**src/rtl/snake_frame_renderer_if.sv**
```systemverilog
// snake_frame_renderer_if: pixel/game-state inputs and classified pixel outputs of the snake frame renderer
//   master drives X/Y, head/fruit/body positions, body write strobe and snake_length
//   slave (the renderer) returns block/local coordinates, area flags, figure/colour codes and load_overflow
interface snake_frame_renderer_if #(
  parameter int PIXEL_DISPLAY_BIT = 9,
  parameter int COORD_BITS        = 7,
  parameter int BLOCK_SHIFT       = 3,
  parameter int LEN_BITS          = 5
);
  logic [PIXEL_DISPLAY_BIT:0] X, Y;
  logic [COORD_BITS-1:0]      snake_head_x, snake_head_y, fruit_x, fruit_y, snake_body_x, snake_body_y;
  logic                       en_snake_body;
  logic [LEN_BITS-1:0]        snake_length;
  logic [COORD_BITS-1:0]      x_block, y_block;
  logic [BLOCK_SHIFT-1:0]     x_local, y_local;
  logic                       game_enable, game_area, semaforo, load_overflow;
  logic [1:0]                 selected_figure, color_data;
  modport master (
    output X, Y, snake_head_x, snake_head_y, fruit_x, fruit_y, snake_body_x, snake_body_y, en_snake_body, snake_length,
    input  x_block, y_block, x_local, y_local, game_enable, game_area, semaforo, load_overflow, selected_figure, color_data
  );
  modport slave (
    input  X, Y, snake_head_x, snake_head_y, fruit_x, fruit_y, snake_body_x, snake_body_y, en_snake_body, snake_length,
    output x_block, y_block, x_local, y_local, game_enable, game_area, semaforo, load_overflow, selected_figure, color_data
  );
endinterface

```
**src/rtl/snake_frame_renderer.sv**
```systemverilog
// snake_frame_renderer: maps VGA pixel counters to game blocks and classifies each pixel as background/head/body/fruit
//   clock_25 : pixel clock
//   reset    : asynchronous active-low reset
//   bus      : snake_frame_renderer_if.slave (pixel position and game state in, classified pixel out)
//   Outputs other than load_overflow lag the sampled X/Y by two cycles.
//   Optional macro FRUIT_BLINK_EN: fruit is hidden while the MSB of a per-frame counter is set.
module snake_frame_renderer #(
  parameter int PIXEL_DISPLAY_BIT = 9,
  parameter int V_ACTIVE          = 480,
  parameter int H_ACTIVE          = 640,
  parameter int GAME_X0           = 0,
  parameter int GAME_Y0           = 0,
  parameter int GAME_W            = 64,
  parameter int GAME_H            = 48,
  parameter int BLOCK_SHIFT       = 3,
  parameter int COORD_BITS        = 7,
  parameter int MAX_LENGTH        = 16,
`ifdef FRUIT_BLINK_EN
  parameter int BLINK_BITS        = 5,
`endif
  parameter int LEN_BITS          = 5
) (
  input logic clock_25,
  input logic reset,
  snake_frame_renderer_if.slave bus
);
  localparam int W  = PIXEL_DISPLAY_BIT + 1;
  localparam int E  = 2 * COORD_BITS;
  localparam int IW = MAX_LENGTH > 1 ? $clog2(MAX_LENGTH) : 1;
  typedef logic [W-1:0] pix_t;
  typedef logic [LEN_BITS-1:0] len_t;
  localparam pix_t X0   = pix_t'(GAME_X0);
  localparam pix_t Y0   = pix_t'(GAME_Y0);
  localparam len_t LMAX = len_t'(MAX_LENGTH);
  pix_t dx, dy, bx, by;
  logic en_c, area_c, swap, hit, fruit_vis;
  logic s1_en, s1_area, s1_sem;
  logic [COORD_BITS-1:0] s1_xb, s1_yb;
  logic [BLOCK_SHIFT-1:0] s1_xl, s1_yl;
  logic [E-1:0] shadow [MAX_LENGTH];
  logic [E-1:0] active [MAX_LENGTH];
  logic [E-1:0] head_q, fruit_q;
  len_t wr_ptr, active_length;
  logic overflow_pending, wr_ok;
  logic [IW-1:0] wr_idx;
  logic [1:0] fig_c, col_c;
  assign dx = bus.X - X0;
  assign dy = bus.Y - Y0;
  assign bx = dx >> BLOCK_SHIFT;
  assign by = dy >> BLOCK_SHIFT;
  assign en_c = bus.X < pix_t'(H_ACTIVE) && bus.Y < pix_t'(V_ACTIVE);
  assign area_c = en_c && bus.X >= X0 && bus.Y >= Y0 && bx < pix_t'(GAME_W) && by < pix_t'(GAME_H);
  assign swap = bus.X == '0 && bus.Y == '0;
  // a write on the swap cycle starts the new load at entry 0
  assign wr_ok = bus.en_snake_body && (swap || wr_ptr != LMAX);
  assign wr_idx = swap ? '0 : wr_ptr[IW-1:0];
  always_ff @(posedge clock_25 or negedge reset) begin
    if (!reset) begin
      s1_en   <= 1'b0;
      s1_area <= 1'b0;
      s1_sem  <= 1'b0;
      s1_xb   <= '0;
      s1_yb   <= '0;
      s1_xl   <= '0;
      s1_yl   <= '0;
    end else begin
      s1_en   <= en_c;
      s1_area <= area_c;
      s1_sem  <= bus.Y >= pix_t'(V_ACTIVE);
      s1_xb   <= area_c ? COORD_BITS'(bx) : '0;
      s1_yb   <= area_c ? COORD_BITS'(by) : '0;
      s1_xl   <= area_c ? dx[BLOCK_SHIFT-1:0] : '0;
      s1_yl   <= area_c ? dy[BLOCK_SHIFT-1:0] : '0;
    end
  end
  always_ff @(posedge clock_25 or negedge reset) begin
    if (!reset) begin
      for (int i = 0; i < MAX_LENGTH; i++) begin
        shadow[i] <= '0;
        active[i] <= '0;
      end
      wr_ptr            <= '0;
      active_length     <= '0;
      head_q            <= '0;
      fruit_q           <= '0;
      overflow_pending  <= 1'b0;
      bus.load_overflow <= 1'b0;
    end else begin
      if (wr_ok) shadow[wr_idx] <= {bus.snake_body_x, bus.snake_body_y};
      if (swap) begin
        active            <= shadow;
        active_length     <= bus.snake_length > LMAX ? LMAX : bus.snake_length;
        head_q            <= {bus.snake_head_x, bus.snake_head_y};
        fruit_q           <= {bus.fruit_x, bus.fruit_y};
        bus.load_overflow <= overflow_pending;
      end
      wr_ptr <= swap ? len_t'(bus.en_snake_body) : wr_ok ? wr_ptr + 1'b1 : wr_ptr;
      overflow_pending <= swap ? 1'b0 : (bus.en_snake_body && !wr_ok) || overflow_pending;
    end
  end
`ifdef FRUIT_BLINK_EN
  logic [BLINK_BITS-1:0] blink;
  always_ff @(posedge clock_25 or negedge reset) begin
    if (!reset) blink <= '0;
    else if (swap) blink <= blink + 1'b1;
  end
  assign fruit_vis = !blink[BLINK_BITS-1];
`else
  assign fruit_vis = 1'b1;
`endif
  always_comb begin
    hit = 1'b0;
    for (int i = 0; i < MAX_LENGTH; i++)
      hit = hit | (len_t'(i) < active_length && active[i] == {s1_xb, s1_yb});
  end
  assign fig_c = !s1_area ? 2'b00 :
                 head_q == {s1_xb, s1_yb} ? 2'b01 :
                 hit ? 2'b10 :
                 fruit_vis && fruit_q == {s1_xb, s1_yb} ? 2'b11 : 2'b00;
  assign col_c = !s1_area ? 2'b00 : fig_c == 2'b00 ? 2'b01 : fig_c == 2'b11 ? 2'b11 : 2'b10;
  always_ff @(posedge clock_25 or negedge reset) begin
    if (!reset) begin
      bus.game_enable     <= 1'b0;
      bus.game_area       <= 1'b0;
      bus.semaforo        <= 1'b0;
      bus.x_block         <= '0;
      bus.y_block         <= '0;
      bus.x_local         <= '0;
      bus.y_local         <= '0;
      bus.selected_figure <= 2'b00;
      bus.color_data      <= 2'b00;
    end else begin
      bus.game_enable     <= s1_en;
      bus.game_area       <= s1_area;
      bus.semaforo        <= s1_sem;
      bus.x_block         <= s1_xb;
      bus.y_block         <= s1_yb;
      bus.x_local         <= s1_xl;
      bus.y_local         <= s1_yl;
      bus.selected_figure <= fig_c;
      bus.color_data      <= col_c;
    end
  end
endmodule

```
**src/flat_wrapper.sv**
```systemverilog
// flat-port wrapper written by rule: the top's interface ports become plain ports
module snake_frame_renderer_flat 
#(
  parameter int PIXEL_DISPLAY_BIT = 9,
  parameter int V_ACTIVE          = 480,
  parameter int H_ACTIVE          = 640,
  parameter int GAME_X0           = 0,
  parameter int GAME_Y0           = 0,
  parameter int GAME_W            = 64,
  parameter int GAME_H            = 48,
  parameter int BLOCK_SHIFT       = 3,
  parameter int COORD_BITS        = 7,
  parameter int MAX_LENGTH        = 16,

  parameter int LEN_BITS          = 5
)
  (clock_25, reset, bus_X, bus_Y, bus_snake_head_x, bus_snake_head_y, bus_fruit_x, bus_fruit_y, bus_snake_body_x, bus_snake_body_y, bus_en_snake_body, bus_snake_length, bus_x_block, bus_y_block, bus_x_local, bus_y_local, bus_game_enable, bus_game_area, bus_semaforo, bus_load_overflow, bus_selected_figure, bus_color_data);
  snake_frame_renderer_if #(.PIXEL_DISPLAY_BIT(PIXEL_DISPLAY_BIT), .COORD_BITS(COORD_BITS), .BLOCK_SHIFT(BLOCK_SHIFT), .LEN_BITS(LEN_BITS)) bus_i ();
  input logic clock_25;
  input logic reset;
  input wire logic [$bits(bus_i.X)-1:0] bus_X;
  input wire logic [$bits(bus_i.Y)-1:0] bus_Y;
  input wire logic [$bits(bus_i.snake_head_x)-1:0] bus_snake_head_x;
  input wire logic [$bits(bus_i.snake_head_y)-1:0] bus_snake_head_y;
  input wire logic [$bits(bus_i.fruit_x)-1:0] bus_fruit_x;
  input wire logic [$bits(bus_i.fruit_y)-1:0] bus_fruit_y;
  input wire logic [$bits(bus_i.snake_body_x)-1:0] bus_snake_body_x;
  input wire logic [$bits(bus_i.snake_body_y)-1:0] bus_snake_body_y;
  input wire logic [$bits(bus_i.en_snake_body)-1:0] bus_en_snake_body;
  input wire logic [$bits(bus_i.snake_length)-1:0] bus_snake_length;
  output wire logic [$bits(bus_i.x_block)-1:0] bus_x_block;
  output wire logic [$bits(bus_i.y_block)-1:0] bus_y_block;
  output wire logic [$bits(bus_i.x_local)-1:0] bus_x_local;
  output wire logic [$bits(bus_i.y_local)-1:0] bus_y_local;
  output wire logic [$bits(bus_i.game_enable)-1:0] bus_game_enable;
  output wire logic [$bits(bus_i.game_area)-1:0] bus_game_area;
  output wire logic [$bits(bus_i.semaforo)-1:0] bus_semaforo;
  output wire logic [$bits(bus_i.load_overflow)-1:0] bus_load_overflow;
  output wire logic [$bits(bus_i.selected_figure)-1:0] bus_selected_figure;
  output wire logic [$bits(bus_i.color_data)-1:0] bus_color_data;
  assign bus_i.X = bus_X;
  assign bus_i.Y = bus_Y;
  assign bus_i.snake_head_x = bus_snake_head_x;
  assign bus_i.snake_head_y = bus_snake_head_y;
  assign bus_i.fruit_x = bus_fruit_x;
  assign bus_i.fruit_y = bus_fruit_y;
  assign bus_i.snake_body_x = bus_snake_body_x;
  assign bus_i.snake_body_y = bus_snake_body_y;
  assign bus_i.en_snake_body = bus_en_snake_body;
  assign bus_i.snake_length = bus_snake_length;
  assign bus_x_block = bus_i.x_block;
  assign bus_y_block = bus_i.y_block;
  assign bus_x_local = bus_i.x_local;
  assign bus_y_local = bus_i.y_local;
  assign bus_game_enable = bus_i.game_enable;
  assign bus_game_area = bus_i.game_area;
  assign bus_semaforo = bus_i.semaforo;
  assign bus_load_overflow = bus_i.load_overflow;
  assign bus_selected_figure = bus_i.selected_figure;
  assign bus_color_data = bus_i.color_data;
  snake_frame_renderer #(.PIXEL_DISPLAY_BIT(PIXEL_DISPLAY_BIT), .V_ACTIVE(V_ACTIVE), .H_ACTIVE(H_ACTIVE), .GAME_X0(GAME_X0), .GAME_Y0(GAME_Y0), .GAME_W(GAME_W), .GAME_H(GAME_H), .BLOCK_SHIFT(BLOCK_SHIFT), .COORD_BITS(COORD_BITS), .MAX_LENGTH(MAX_LENGTH), .LEN_BITS(LEN_BITS)) u_core (.clock_25(clock_25), .reset(reset), .bus(bus_i));
endmodule
```
**config.mk**
```make
export PLATFORM = asap7
export DESIGN_NAME = snake_frame_renderer_flat
export DESIGN_NICKNAME = d
export VERILOG_FILES = /design/src/rtl/snake_frame_renderer_if.sv /design/src/rtl/snake_frame_renderer.sv /design/src/flat_wrapper.sv
export SDC_FILE = /design/constraint.sdc
export NUM_CORES = 1
export LEC_CHECK = 0
export ABC_AREA = 1
export BUFFER_PORTS_ARGS = -buffer_cell BUFx2_ASAP7_75t_R
export CAP_MARGIN = 5
export CORE_UTILIZATION = 50
export CORNER = BC
export CTS_CLUSTER_SIZE = 28
export DETAILED_ROUTE_END_ITERATION = 6
export PLACE_DENSITY = 0.69
export RECOVER_POWER = 25
export SLEW_MARGIN = 0
export SYNTH_ARGS = -nofsm -noshare
export SYNTH_HDL_FRONTEND = slang
export SYNTH_SLANG_ARGS = --single-unit
```
**constraint.sdc**
```tcl
# times in ps, capacitances in fF
create_clock -name clock_25 -period 510 [get_ports clock_25]
set_input_delay 51 -clock clock_25 [delete_from_list [all_inputs] [get_ports clock_25]]
set_output_delay 51 -clock clock_25 [all_outputs]
set_load 5 [all_outputs]
```
# Yosys cells after proc, flatten, opt, wreduce, memory -nomap -nowiden
# Index checks and enable logic that the tools add are counted.
dict set report classes {
  reduce_logical 30
  order_cmp 24
  n_eq_ne 20
  bitwise_logic 16
  addsub 1
  mux 19
}
# cell count
set op_table {}
lappend op_table {{$eq 14x14->1} 18}
lappend op_table {{$bwmux 224} 1}
lappend op_table {{$demux 14 s4} 1}
lappend op_table {{$lt 4x5->1 const A} 8}
lappend op_table {{$logic_and 1x1->1} 23}
lappend op_table {{$logic_not 10->1} 2}
lappend op_table {{$lt 3x5->1 const A} 4}
lappend op_table {{$mux 5} 3}
lappend op_table {{$or 1x1->1} 15}
lappend op_table {{$mux 14} 1}
lappend op_table {{$mux 7} 2}
lappend op_table {{$mux 2} 6}
lappend op_table {{$ge 10x9->1 const B} 1}
lappend op_table {{$lt 1x5->1 const A} 2}
lappend op_table {{$lt 10x10->1 const B} 1}
lappend op_table {{$lt 10x9->1 const B} 1}
lappend op_table {{$lt 2x5->1 const A} 2}
lappend op_table {{$lt 7x6->1 const B} 1}
lappend op_table {{$lt 7x7->1 const B} 1}
lappend op_table {{$mux 3} 2}
lappend op_table {{$add 5x1->5 const B} 1}
lappend op_table {{$ge 5x5->1 const B} 1}
lappend op_table {{$gt 5x5->1 const B} 1}
lappend op_table {{$lt 5x1->1 const B} 1}
lappend op_table {{9 further kinds} 11}
dict set report totals {
  ff_bits 538
  elab_cells 164
  inputBits 70
}

# Longest topological paths before layout
# Gate-level depths: netlist (run 1).
dict set report depth {
  ltp_word 24
  depth_mapped 15
}

# Least setup slack after synthesis (run 1)
# Ideal clock, no wire load.
dict set report synth_path {
  path_kind {input-to-reg}
  startpoint {input bus_X[0]}
  endpoint {register u_core.shadow[157] in the netlist's numbering}
  path_slack_ps 254.2
  path_buffers 1
  required_ps 494.6
  arrival_ps 240.4
  path_stages 11
  setup_ps 15.4
  path_cell_list {OR4x1 -> OR4x1 -> NOR2x2 -> INVx3 -> AND2x4 -> NOR2x2 -> INVx3 -> NOR2x2 -> NAND2x2 -> BUFx3 -> OAI21x1}
}
dict set report synth_via {
  elab_chain_len 9
  elab_cells_between_ends 12
  cone_classes {2 x order compare; 4 x mux; 1 x bitwise; 5 x reduce/logical}
}
# item line_no
set synth_rtl {}
lappend synth_rtl {{start: declaration} flat_wrapper.sv:21} ;# input wire logic [$bits(bus_i.X)-1:0] bus_X;
lappend synth_rtl {{$logic_not 10->1 *} snake_frame_renderer.sv:53} ;# assign swap = bus.X == '0 && bus.Y == '0;
lappend synth_rtl {{$logic_and 1x1->1 *} snake_frame_renderer.sv:53}
lappend synth_rtl {{$mux 4} snake_frame_renderer.sv:56} ;# assign wr_idx = swap ? '0 : wr_ptr[IW-1:0];
lappend synth_rtl {{$not 4->5 (not written as such)} snake_frame_renderer.sv:89} ;# if (wr_ok) shadow[wr_idx] <= {bus.snake_body_x, bus.snake_body_y};
lappend synth_rtl {{$ge 5x5->1 (not written as such) or $lt 5x1->1 (tied branches)} snake_frame_renderer.sv:89}
lappend synth_rtl {{$logic_and 1x1->1 (not written as such)} snake_frame_renderer.sv:89}
lappend synth_rtl {{$mux 14 (not written as such)} snake_frame_renderer.sv:89}
lappend synth_rtl {{$demux 14 s4} snake_frame_renderer.sv:89}
lappend synth_rtl {{$bwmux 224} snake_frame_renderer.sv:89}
lappend synth_rtl {{end signal: indexed assignment} snake_frame_renderer.sv:89}
lappend synth_rtl {{end: declaration} snake_frame_renderer.sv:40} ;# logic [E-1:0] shadow [MAX_LENGTH];
# Every way passes the cells marked *; elsewhere a longest branch is shown, timed or not.
# A chain may end at the register's enable or synchronous reset.

==> impl_metrics.csv, run 1 <==
group,metric,value,unit
placement,dpl.hpwl,5.84,mm
critical_path,crit_type,"in -> async",
sta,finClkSkew,9.62,ps
sta,maxSlewViolCount,130,
critical_path,critPathMaxFanout,129,
logic_synthesis,synth_compound_area_share,16.2,%
finish,diodes,0,
finish,seq_area,202,um^2
logic_synthesis,synth_ff_type,"DFFASRHQNx1",
sta,min_period,398,ps
logic_synthesis,synth_comb_area_leader,"simple AND/OR/NAND/NOR gates",
global_route,grt_pass1_vias,23600,
finish,drive_gt1_share,18.1,%
sta,worst_slew_pin_slew,668,ps
clock_tree,h-tree-depth,1,
power,p_leak,0.227,uW
status,violations,"capacitance limit, slew limit",
floorplanning,die-width,30.4,um
finish,num-fill-cells,4006,
critical_path,cp_top_family,"buffers and inverters",
critical_path,critPathMostFrequentCell,"BUFx2",
hold_path,hold_class,"in -> reg",
logic_synthesis,synth_adder_area_share,0,%
sta,clock.fmax,2510,MHz
critical_path,cp-end-kind,"asynchronous set/reset pin",
global_route,grt_util_all_layers,12.0,%
floorplanning,num_rows,104,
critical_path,regToRegStartpoint,"u_core.s1_xb[5]",
clock_tree,clock_path_buffers,3,
drt,drt-total-wl,9.30,mm
status,status,"complete, but fails checks",
floorplanning,core-area,795,um^2
sta,rsz0062_at_grt,"no",
critical_path,worstPathCellList,"BUFx2 -> BUFx2 -> BUFx2 -> BUFx2",
critical_path,cp_num_buf_inv,4,
finish,syn2layout_area_growth,12.4,%
clock_tree,numCtsBuffers,28,
finish,layout_common_cells,"DFFASRHQNx1 (534), TIEHIx1 (534), NOR2x1 (511)",
global_route,top_usage_layer,"M2",
job,max_cap_violations,1,
floorplanning,io_pins,98,
global_route,grt_use_m3,25.4,%
logic_synthesis,synthCells,2740,
critical_path,cp.arrival,493,ps
drt,drcViolationCount,0,
clock_tree,cts_root_buf,"BUFx8",
clock_tree,cts_resized,0,
critical_path,slowest_delay,128,ps
hold_path,hold_start,"bus_snake_body_x[2]",
logic_synthesis,synth_area_per_cell,0.147,um^2
global_route,grt_max_degree,130,
sta,slew_headroom,-109,%
logic_synthesis,yosys.area_share.simple,21.5,%
critical_path,required,605,ps
drt,drt-initial-drc-count,697,
sta,fin_hold_ws,4.51,ps
sta,setup_tns,0,ps
placement,gp_congestion,0.602,
drt,vias,26400,
placement,numPortBuffers,95,
logic_synthesis,yosys_warnings,1,
clock_tree,clock_latency,78,ps
drt,drtPass1Iterations,4,
logic_synthesis,yosys.area_share.xor_xnor,5.02,%
power,cellPowerDensity,9620,nW/um^2
drt,post_drt_wl_per_cell,2.52,um
logic_synthesis,syn_area,403,um^2
power,vdd_drop_max,3.98,mV
finish,final_nets,3473,
logic_synthesis,synth_cell_types,37,
floorplanning,start_util,50.7,%
sta,min_period_over_period,78.1,%
drt,vias_per_cell,7.15,
critical_path,crit_path_start_kind,"input pin",
global_route,overflow,0,
sta,hold_viol_final,0,
drt,ant_nets,0,
global_route,grt_pass1_wl,13.8,mm
power,p_total,4350,uW
global_route,grt_use_m2,28.6,%
clock_tree,cts_setup_buffers,0,
finish,final_core_util,56.9,%
sta,setup_viol,0,
finish,multi_input_area,172,um^2
logic_synthesis,ys_ff_latch,534,
global_route,grtUsagem4,2.57,%
logic_synthesis,synth_seq_area_share,50.3,%
clock_tree,cts_tree,"built",
floorplanning,die-area,923,um^2
floorplanning,die_h,30.4,um
logic_synthesis,synthArstFlopShare,100,%
clock_tree,clock-sinks,534,
critical_path,slowest_stage,"BUFx2",
critical_path,cp-startpoint,"reset",
clock_tree,clk_pin_slew_worst_paths,16,ps
==> what timing repair did <==
item / in CTS / in global routing
endpoints found under the setup margin: 0 / 0
endpoints found under the hold margin: 132 / 4
hold buffers: 135 / 4
==> final timing paths <==
path	end	slack [ps]	depth (start not counted)
max	u_core.active[7]	112	4
min	u_core.shadow[107]	5	4
max reg2reg	u_core.bus.selected_figure[1]	163	14
min reg2reg	u_core.bus.x_local[1]	30	1
max in group clock_25	u_core.shadow[167]	154	11
min in group asynchronous	u_core.active[104]	48	3
==> state kept, by name, indices dropped and copies added (netlist names), 2 cells and up <==
register	cells
u_core.bus.color_data	2
u_core.bus.y_local	3
u_core.shadow	224
u_core.bus.y_block	6
u_core.bus.selected_figure	2
u_core.active	224
u_core.s1_xb	6
u_core.wr_ptr	5
u_core.s1_xl	3
u_core.head_q	14
u_core.s1_yb	6
u_core.bus.x_local	3
u_core.bus.x_block	6
u_core.s1_yl	3
u_core.fruit_q	14
u_core.active_length	5
==> cells by family after synthesis <==
| logic type | count (synthesis) |
|---|---|
| and+or+nand+nor | 930 |
| AOI/OAI and AO/OA | 634 |
| DFF | 534 |
| buffers and inverters | 514 |
| xor gates and xnor gates | 126 |
| other | 2 |
==> final cells by class <==
class,count,area share [%]
sequential,534,44.7
clock inverter,7,0.129
inverter,348,3.40
tap,261,1.68
multi-input combinational,1690,38.0
clock buffer,43,2.51
tie,536,5.18
timing repair buffer,265,4.38
==> metrics by stage <==
stage / cell area [um^2] / instances / setup WS (ps)
finish: 452 / 3684 / 112
global route: 452 / 3684 / 144
CTS: 453 / 3680 / 163
detailed placement: 431 / 3495 / 107
global placement: 431 / 3495 / 109
floorplan: 426 / 3274 / 254
==> cell usage after synthesis (7+ instances only) <==
library cell,instances,area [um^2]
DFFASRHQNx1,534,202
NOR2x1,511,44.7
AO21x1,362,31.7
INVx1,340,14.9
NAND2x1,181,15.8
BUFx2,136,9.91
AND2x2,82,7.17
OAI21x1,70,8.16
XOR2x2,67,10.7
XNOR2x2,59,9.46
OA21x2,55,5.61
AOI21x1,54,6.30
AND3x1,50,4.37
AOI22x1,49,7.14
NAND3x1,34,5.45
BUFx3,25,2.19
OR4x1,23,2.35
OAI22x1,21,3.06
AO22x1,14,1.84
NOR2x2,13,1.90
NAND2x2,11,1.60
NOR3x1,9,1.44
AOI211x1,7,1.22
==> per-layer routing <==
metal	vias up	share of wire, %	routed length (um)
M1	9396	-	-
M2	15000	34	3210
M3	1821	51	4720
M4	174	12	1140
M5	2	2.5	228
M6	0	0.032	3
M7	-	0	0
==> worst min-delay path, cell delays in order <==
cell	delay [ps]
BUFx2	10
BUFx2	15
NAND3x1	13
NAND2x1	7
==> power breakdown <==
part | switching [uW] | internal, uW
clock network | 557 | 635
registers | 142 | 1860
logic | 708 | 449
total | 1410 | 2950
Note: power is estimated with default switching activity, not from simulation.
==> inputs of run 2 (changes only) <==
- PLACE_DENSITY: 0.69 -> 0.71
- clock period: 510 -> 340 ps (I/O delays scaled with it)
==> impl_metrics.csv, run 2 (same netlist as run 1, synthesis figures left out) <==
group,metric,value,unit
drt,drt-total-wl,9.33,mm
finish,drive_gt1_share,21.3,%
clock_tree,cts_tree,"built",
sta,layout_setup_ws,43.4,ps
finish,num-fill-cells,3940,
critical_path,slowest_stage,"DFFASRHQNx1",
placement,dp_slack,48.0,ps
drt,drcViolationCount,0,
finish,final_nets,3616,
floorplanning,core-area,795,um^2
status,status,"completed",
global_route,grt_pass1_vias,24200,
critical_path,required,402,ps
sta,clock.fmax,3370,MHz
finish,diodes,0,
critical_path,critPathMaxFanout,12,
sta,slew_headroom,22.0,%
sta,hold_viol_final,0,
critical_path,cp_num_buf_inv,3,
clock_tree,h-tree-depth,1,
clock_tree,clock_latency,80,ps
clock_tree,cts_root_buf,"BUFx8",
finish,multi_input_area,172,um^2
sta,worst_slew_pin_slew,249,ps
power,cellPowerDensity,14100,nW/um^2
critical_path,cp-end-kind,"flop",
floorplanning,die-area,923,um^2
clock_tree,numCtsBuffers,28,
floorplanning,num_rows,104,
finish,layout_common_cells,"DFFASRHQNx1 (534), TIEHIx1 (534), NOR2x1 (511)",
drt,post_drt_wl_per_cell,2.44,um
hold_path,hold_class,"in -> reg",
critical_path,cp_top_family,"simple AND/OR/NAND/NOR gates",
floorplanning,die-width,30.4,um
critical_path,slowest_delay,77,ps
critical_path,crit_path_start_kind,"flop",
floorplanning,io_pins,98,
clock_tree,clock-sinks,534,
critical_path,crit_type,"reg -> reg",
global_route,grt_max_degree,78,
sta,maxSlewViolCount,0,
sta,rsz0062_at_grt,"no",
sta,setup_tns,0,ps
clock_tree,clock_path_buffers,3,
power,vdd_drop_max,5.68,mV
power,p_leak,0.241,uW
job,max_cap_violations,0,
drt,ant_nets,0,
sta,setup_viol,0,
placement,numPortBuffers,95,
finish,syn2layout_area_growth,15.5,%
sta,fin_hold_ws,2.51,ps
critical_path,cp.arrival,359,ps
global_route,grt_pass1_wl,14.0,mm
finish,reg_top3,"u_core.active x224, u_core.shadow x224",
clock_tree,clk_pin_slew_worst_paths,18,ps
critical_path,r2r_slack,43,ps
critical_path,worstPathCellList,"INVx1 -> BUFx3 -> AOI211x1 -> NAND2x1 -> NOR2x1 -> NAND2x1 -> INVx1 -> NOR2x1 -> NAND3x1 -> NOR2x1 -> AOI21x1 -> NOR2x1",
finish,seq_area,202,um^2
sta,min_period,297,ps
drt,drtPass1Iterations,4,
critical_path,critPathMostFrequentCell,"NOR2x1",
placement,gp_congestion,0.587,
drt,drt-initial-drc-count,732,
floorplanning,die_h,30.4,um
drt,vias_per_cell,7.08,
sta,min_period_over_period,87.2,%
placement,dpl.hpwl,6.03,mm
floorplanning,start_util,50.7,%
drt,vias,27100,
global_route,overflow,0,
sta,finClkSkew,7.92,ps
global_route,grt_util_all_layers,12.0,%
[run 2: worst reg2reg max path, stage by stage, from the launching register on]
cell	delay [ps]
DFFASRHQNx1	77
INVx1	17
BUFx3	27
AOI211x1	34
NAND2x1	14
NOR2x1	13
NAND2x1	20
INVx1	11
NOR2x1	11
NAND3x1	9
NOR2x1	18
AOI21x1	17
NOR2x1	10
[run 2: timing repair]
action | CTS | global route
setup buffers | 0 | 0
setup endpoints to repair | 0 | 0
gates resized for setup | 0 | 0
hold buffers | 231 | 0
endpoints found under the hold margin | 162 | 0
[run 2: area by class of cell]
class / instances / share of cell area, %
flip-flops and latches: 534 / 43.5
multi-input cells: 1690 / 37.0
repair buffers: 408 / 6.93
tie cells: 536 / 5.04
inverters: 348 / 3.31
clock buffers: 39 / 2.30
well taps: 261 / 1.64
clock inverters: 11 / 0.251
[run 2: path summary, 6_finish.rpt]
path	cells after the start	startpoint	endpoint
worst max register to register	12	u_core.s1_yb[3]	u_core.bus.selected_figure[0]
min in group asynchronous	4	reset	u_core.shadow[119]
worst min register to register	1	u_core.s1_yl[1]	u_core.bus.y_local[1]
max in group asynchronous	5	reset	u_core.active[82]
worst max-delay path	12	u_core.s1_yb[3]	u_core.bus.selected_figure[0]
worst min-delay path	5	bus_snake_body_y[6]	u_core.shadow[104]
[run 2: per-layer routing]
layer | wire length, um | share of wire [%] | global-route usage, % | vias to the layer above
M1 | - | - | - | 9682
M2 | 3190 | 34 | 29.2 | 15400
M3 | 4790 | 51 | 25.6 | 1834
M4 | 1110 | 12 | 1.84 | 184
M5 | 231 | 2.5 | 2.00 | 2
M6 | 3 | 0.032 | 0 | 0
M7 | 0 | 0 | 0 | -
[run 2: power breakdown]
part	internal [uW]	switching, uW	leakage (uW)
Clock	911	847	0.0113
Combinational	726	1080	0.165
Sequential	2790	209	0.0642
[run 2: metrics by stage]
step	util (%)	total power (uW)	area, um^2	std cells
4_1_cts	58.6	6560	465	3827
5_1_grt	58.5	6730	465	3827
6_report	58.5	6560	465	3827
3_3_place_gp	55.0	4750	437	3546
3_5_place_dp	55.0	4780	437	3546
2_1_floorplan	-	4530	426	3274
==> inputs of run 3 (changes only) <==
- ABC_AREA: 1 -> 0
==> impl_metrics.csv, run 3 <==
group,metric,value,unit
status,violations,"capacitance limit, slew limit",
drt,vias_per_cell,7.40,
finish,diodes,0,
power,pwr-share-comb,22.7,%
sta,min_period,308,ps
logic_synthesis,synth_seq_area_share,55.3,%
power,p_clk_share,25.8,%
floorplanning,core-area,722,um^2
drt,drtPass1Iterations,4,
placement,gp_congestion,0.563,
global_route,grt_max_degree,135,
finish,num-fill-cells,3388,
power,seqPwrFrac,51.5,%
power,p_leak,0.233,uW
floorplanning,start_util,50.8,%
logic_synthesis,synth_area_per_cell,0.170,um^2
clock_tree,h-tree-depth,1,
finish,final_nets,2953,
critical_path,cp-end-kind,"flop",
clock_tree,cts_root_buf,"BUFx8",
finish,syn2layout_area_growth,14.2,%
global_route,grt_pass1_vias,20600,
drt,drt-initial-drc-count,582,
sta,min_period_over_period,90.5,%
floorplanning,io_pins,98,
placement,numPortBuffers,95,
power,cellPowerDensity,15400,nW/um^2
logic_synthesis,syn_area,366,um^2
clock_tree,clk_pin_slew_worst_paths,19,ps
power,cell_internal_pwr,4540,uW
critical_path,cp.arrival,366,ps
logic_synthesis,synth_area_leaders,"DFFASRHQNx1 (55%), AOI21x1 (6.6%), AND2x2 (6.0%)",
logic_synthesis,ys_ff_latch,534,
placement,dpl.hpwl,4.90,mm
finish,finalNonFillerCells,3149,
critical_path,r2r_slack,32,ps
sta,hold_viol_final,0,
drt,post_drt_wl_per_cell,2.57,um
critical_path,required,399,ps
finish,drive_gt1_share,30.2,%
logic_synthesis,synth_ff_type,"DFFASRHQNx1",
logic_synthesis,synth_cell_types,45,
logic_synthesis,synth_common_cells,"DFFASRHQNx1 (534), AND2x2 (253), NOR2x1 (246)",
sta,clock.fmax,3250,MHz
power,p_sw_share,29.4,%
clock_tree,numCtsBuffers,27,
logic_synthesis,yosys_warnings,1,
clock_tree,cts_tree,"built",
drt,drt-total-wl,8.09,mm
logic_synthesis,yosys.area.top_type,"DFFASRHQNx1",
finish,reg_top3,"u_core.active x224, u_core.shadow x224",
critical_path,crit_path_start_kind,"flop",
job,max_cap_violations,1,
drt,ant_nets,0,
floorplanning,die-width,29.1,um
logic_synthesis,synthCells,2153,
logic_synthesis,yosysMostFrequentCell,"DFFASRHQNx1",
status,status,"complete, but fails checks",
sta,setup_viol,0,
drt,vias,23300,
placement,dp.cells,2929,
global_route,grt_util_all_layers,11.5,%
sta,maxSlewViolCount,107,
global_route,overflow,0,
clock_tree,clock-sinks,534,
global_route,grt_pass1_wl,12.2,mm
critical_path,crit_type,"reg -> reg",
sta,worst_slew_pin_slew,401,ps
drt,drcViolationCount,0,
power,switchingPower,1890,uW
sta,setup_tns,0,ps
clock_tree,clock_path_buffers,3,
sta,finClkSkew,8.54,ps
floorplanning,die-area,845,um^2
clock_tree,clock_latency,77,ps
power,vdd_drop_max,9.76,mV
sta,slew_headroom,-25.2,%
finish,layout_common_cells,"DFFASRHQNx1 (534), TIEHIx1 (534), BUFx2 (281)",
floorplanning,num_rows,99,
logic_synthesis,synthArstFlopShare,100,%
sta,rsz0062_at_grt,"no",
critical_path,critPathMaxFanout,8,
hold_path,hold_class,"in -> reg",
floorplanning,die_h,29.1,um
logic_synthesis,yosys.area.top_type_share,55.3,%
run 3: cell count changes after synthesis, moves of 21 or more:
cell and delta:
NOR2x1 -265, INVx1 -261, AND2x2 +171, AOI21x1 +154
NAND2x1 -136, AO21x1 -122, OAI21x1 -58, XOR2x2 +55
BUFx2 -51, AOI22x1 -47, AND3x1 -38, BUFx6f +34
NAND3x1 -32, OA21x2 -21
run 3: what timing repair did:
item                      CTS  global route
hold buffers              173             0
hold endpoints to repair  121             0
setup buffers               0             0
gates resized for setup     0             0
run 3: power groups by stage:
stage	combinational [uW]	clock, uW	sequential (uW)
finish	1460	1660	3320
global route	1520	1730	3340
CTS	1450	1670	3310
detailed placement	1410	0	3360
global placement	1380	0	3350
floorplan	1290	0	3300
run 3: per-layer routing:
metal	track usage, %	wire [um]
M2	28.3	2710
M3	24.9	4240
M4	1.66	1000
M5	1.49	139
M6	0	0
M7	0	0
run 3: final cells by class:
cell class | instances | area, um^2 | share of cell area (%)
sequential | 534 | 202 | 48.4
multi-input combinational | 1377 | 145 | 34.7
timing repair buffer | 320 | 25.5 | 6.09
tie | 536 | 23.4 | 5.60
clock buffer | 38 | 10.0 | 2.39
tap | 248 | 7.23 | 1.73
inverter | 87 | 3.97 | 0.948
clock inverter | 9 | 0.773 | 0.185
run 3: per-stage QoR:
| stage | power [uW] | util, % | worst slack (ps) | cell area (um^2) | hold WS (ps) |
|---|---|---|---|---|---|
| final | 6430 | 58.0 | 32.4 | 418 | 5.40 |
| after global placement | 4730 | 54.8 | 38.4 | 395 | 30.9 |
| after CTS | 6430 | 58.0 | 35.6 | 419 | 0.0433 |
| after floorplan | 4590 | - | 98.2 | 390 | 17.1 |
| after global routing | 6600 | 58.0 | 30.0 | 418 | 1.05 |
| after detailed placement | 4760 | 54.8 | 35.9 | 395 | 31.2 |
run 3: cells by family after synthesis:
| logic type | synth area share, % |
|---|---|
| DFF | 55.3 |
| AOI/OAI and AO/OA | 16.1 |
| and+or+nand+nor | 15.9 |
| buffers and inverters | 5.17 |
| xor gates and xnor gates | 7.58 |
| other | 0.0239 |
run 3: critical path: stages (launching register included):
cell	delay, ps
DFFASRHQNx1	83
BUFx3	31
XOR2x2	19
OR3x1	20
OR4x1	29
OA33x2	31
OA211x2	29
OA211x2	31
AOI211x1	11
run 3: final timing paths:
check | startpoint | to | depth (start not counted)
min in group asynchronous | reset | u_core.shadow[93] | 5
max in group asynchronous | reset | u_core.active[179] | 5
hold / removal | bus_snake_body_y[1] | u_core.shadow[211] | 2
hold reg to reg | u_core.s1_yl[1] | u_core.bus.y_local[1] | 1
setup reg to reg | u_core.s1_yb[5] | u_core.bus.selected_figure[1] | 8
setup / recovery | u_core.s1_yb[5] | u_core.bus.selected_figure[1] | 8
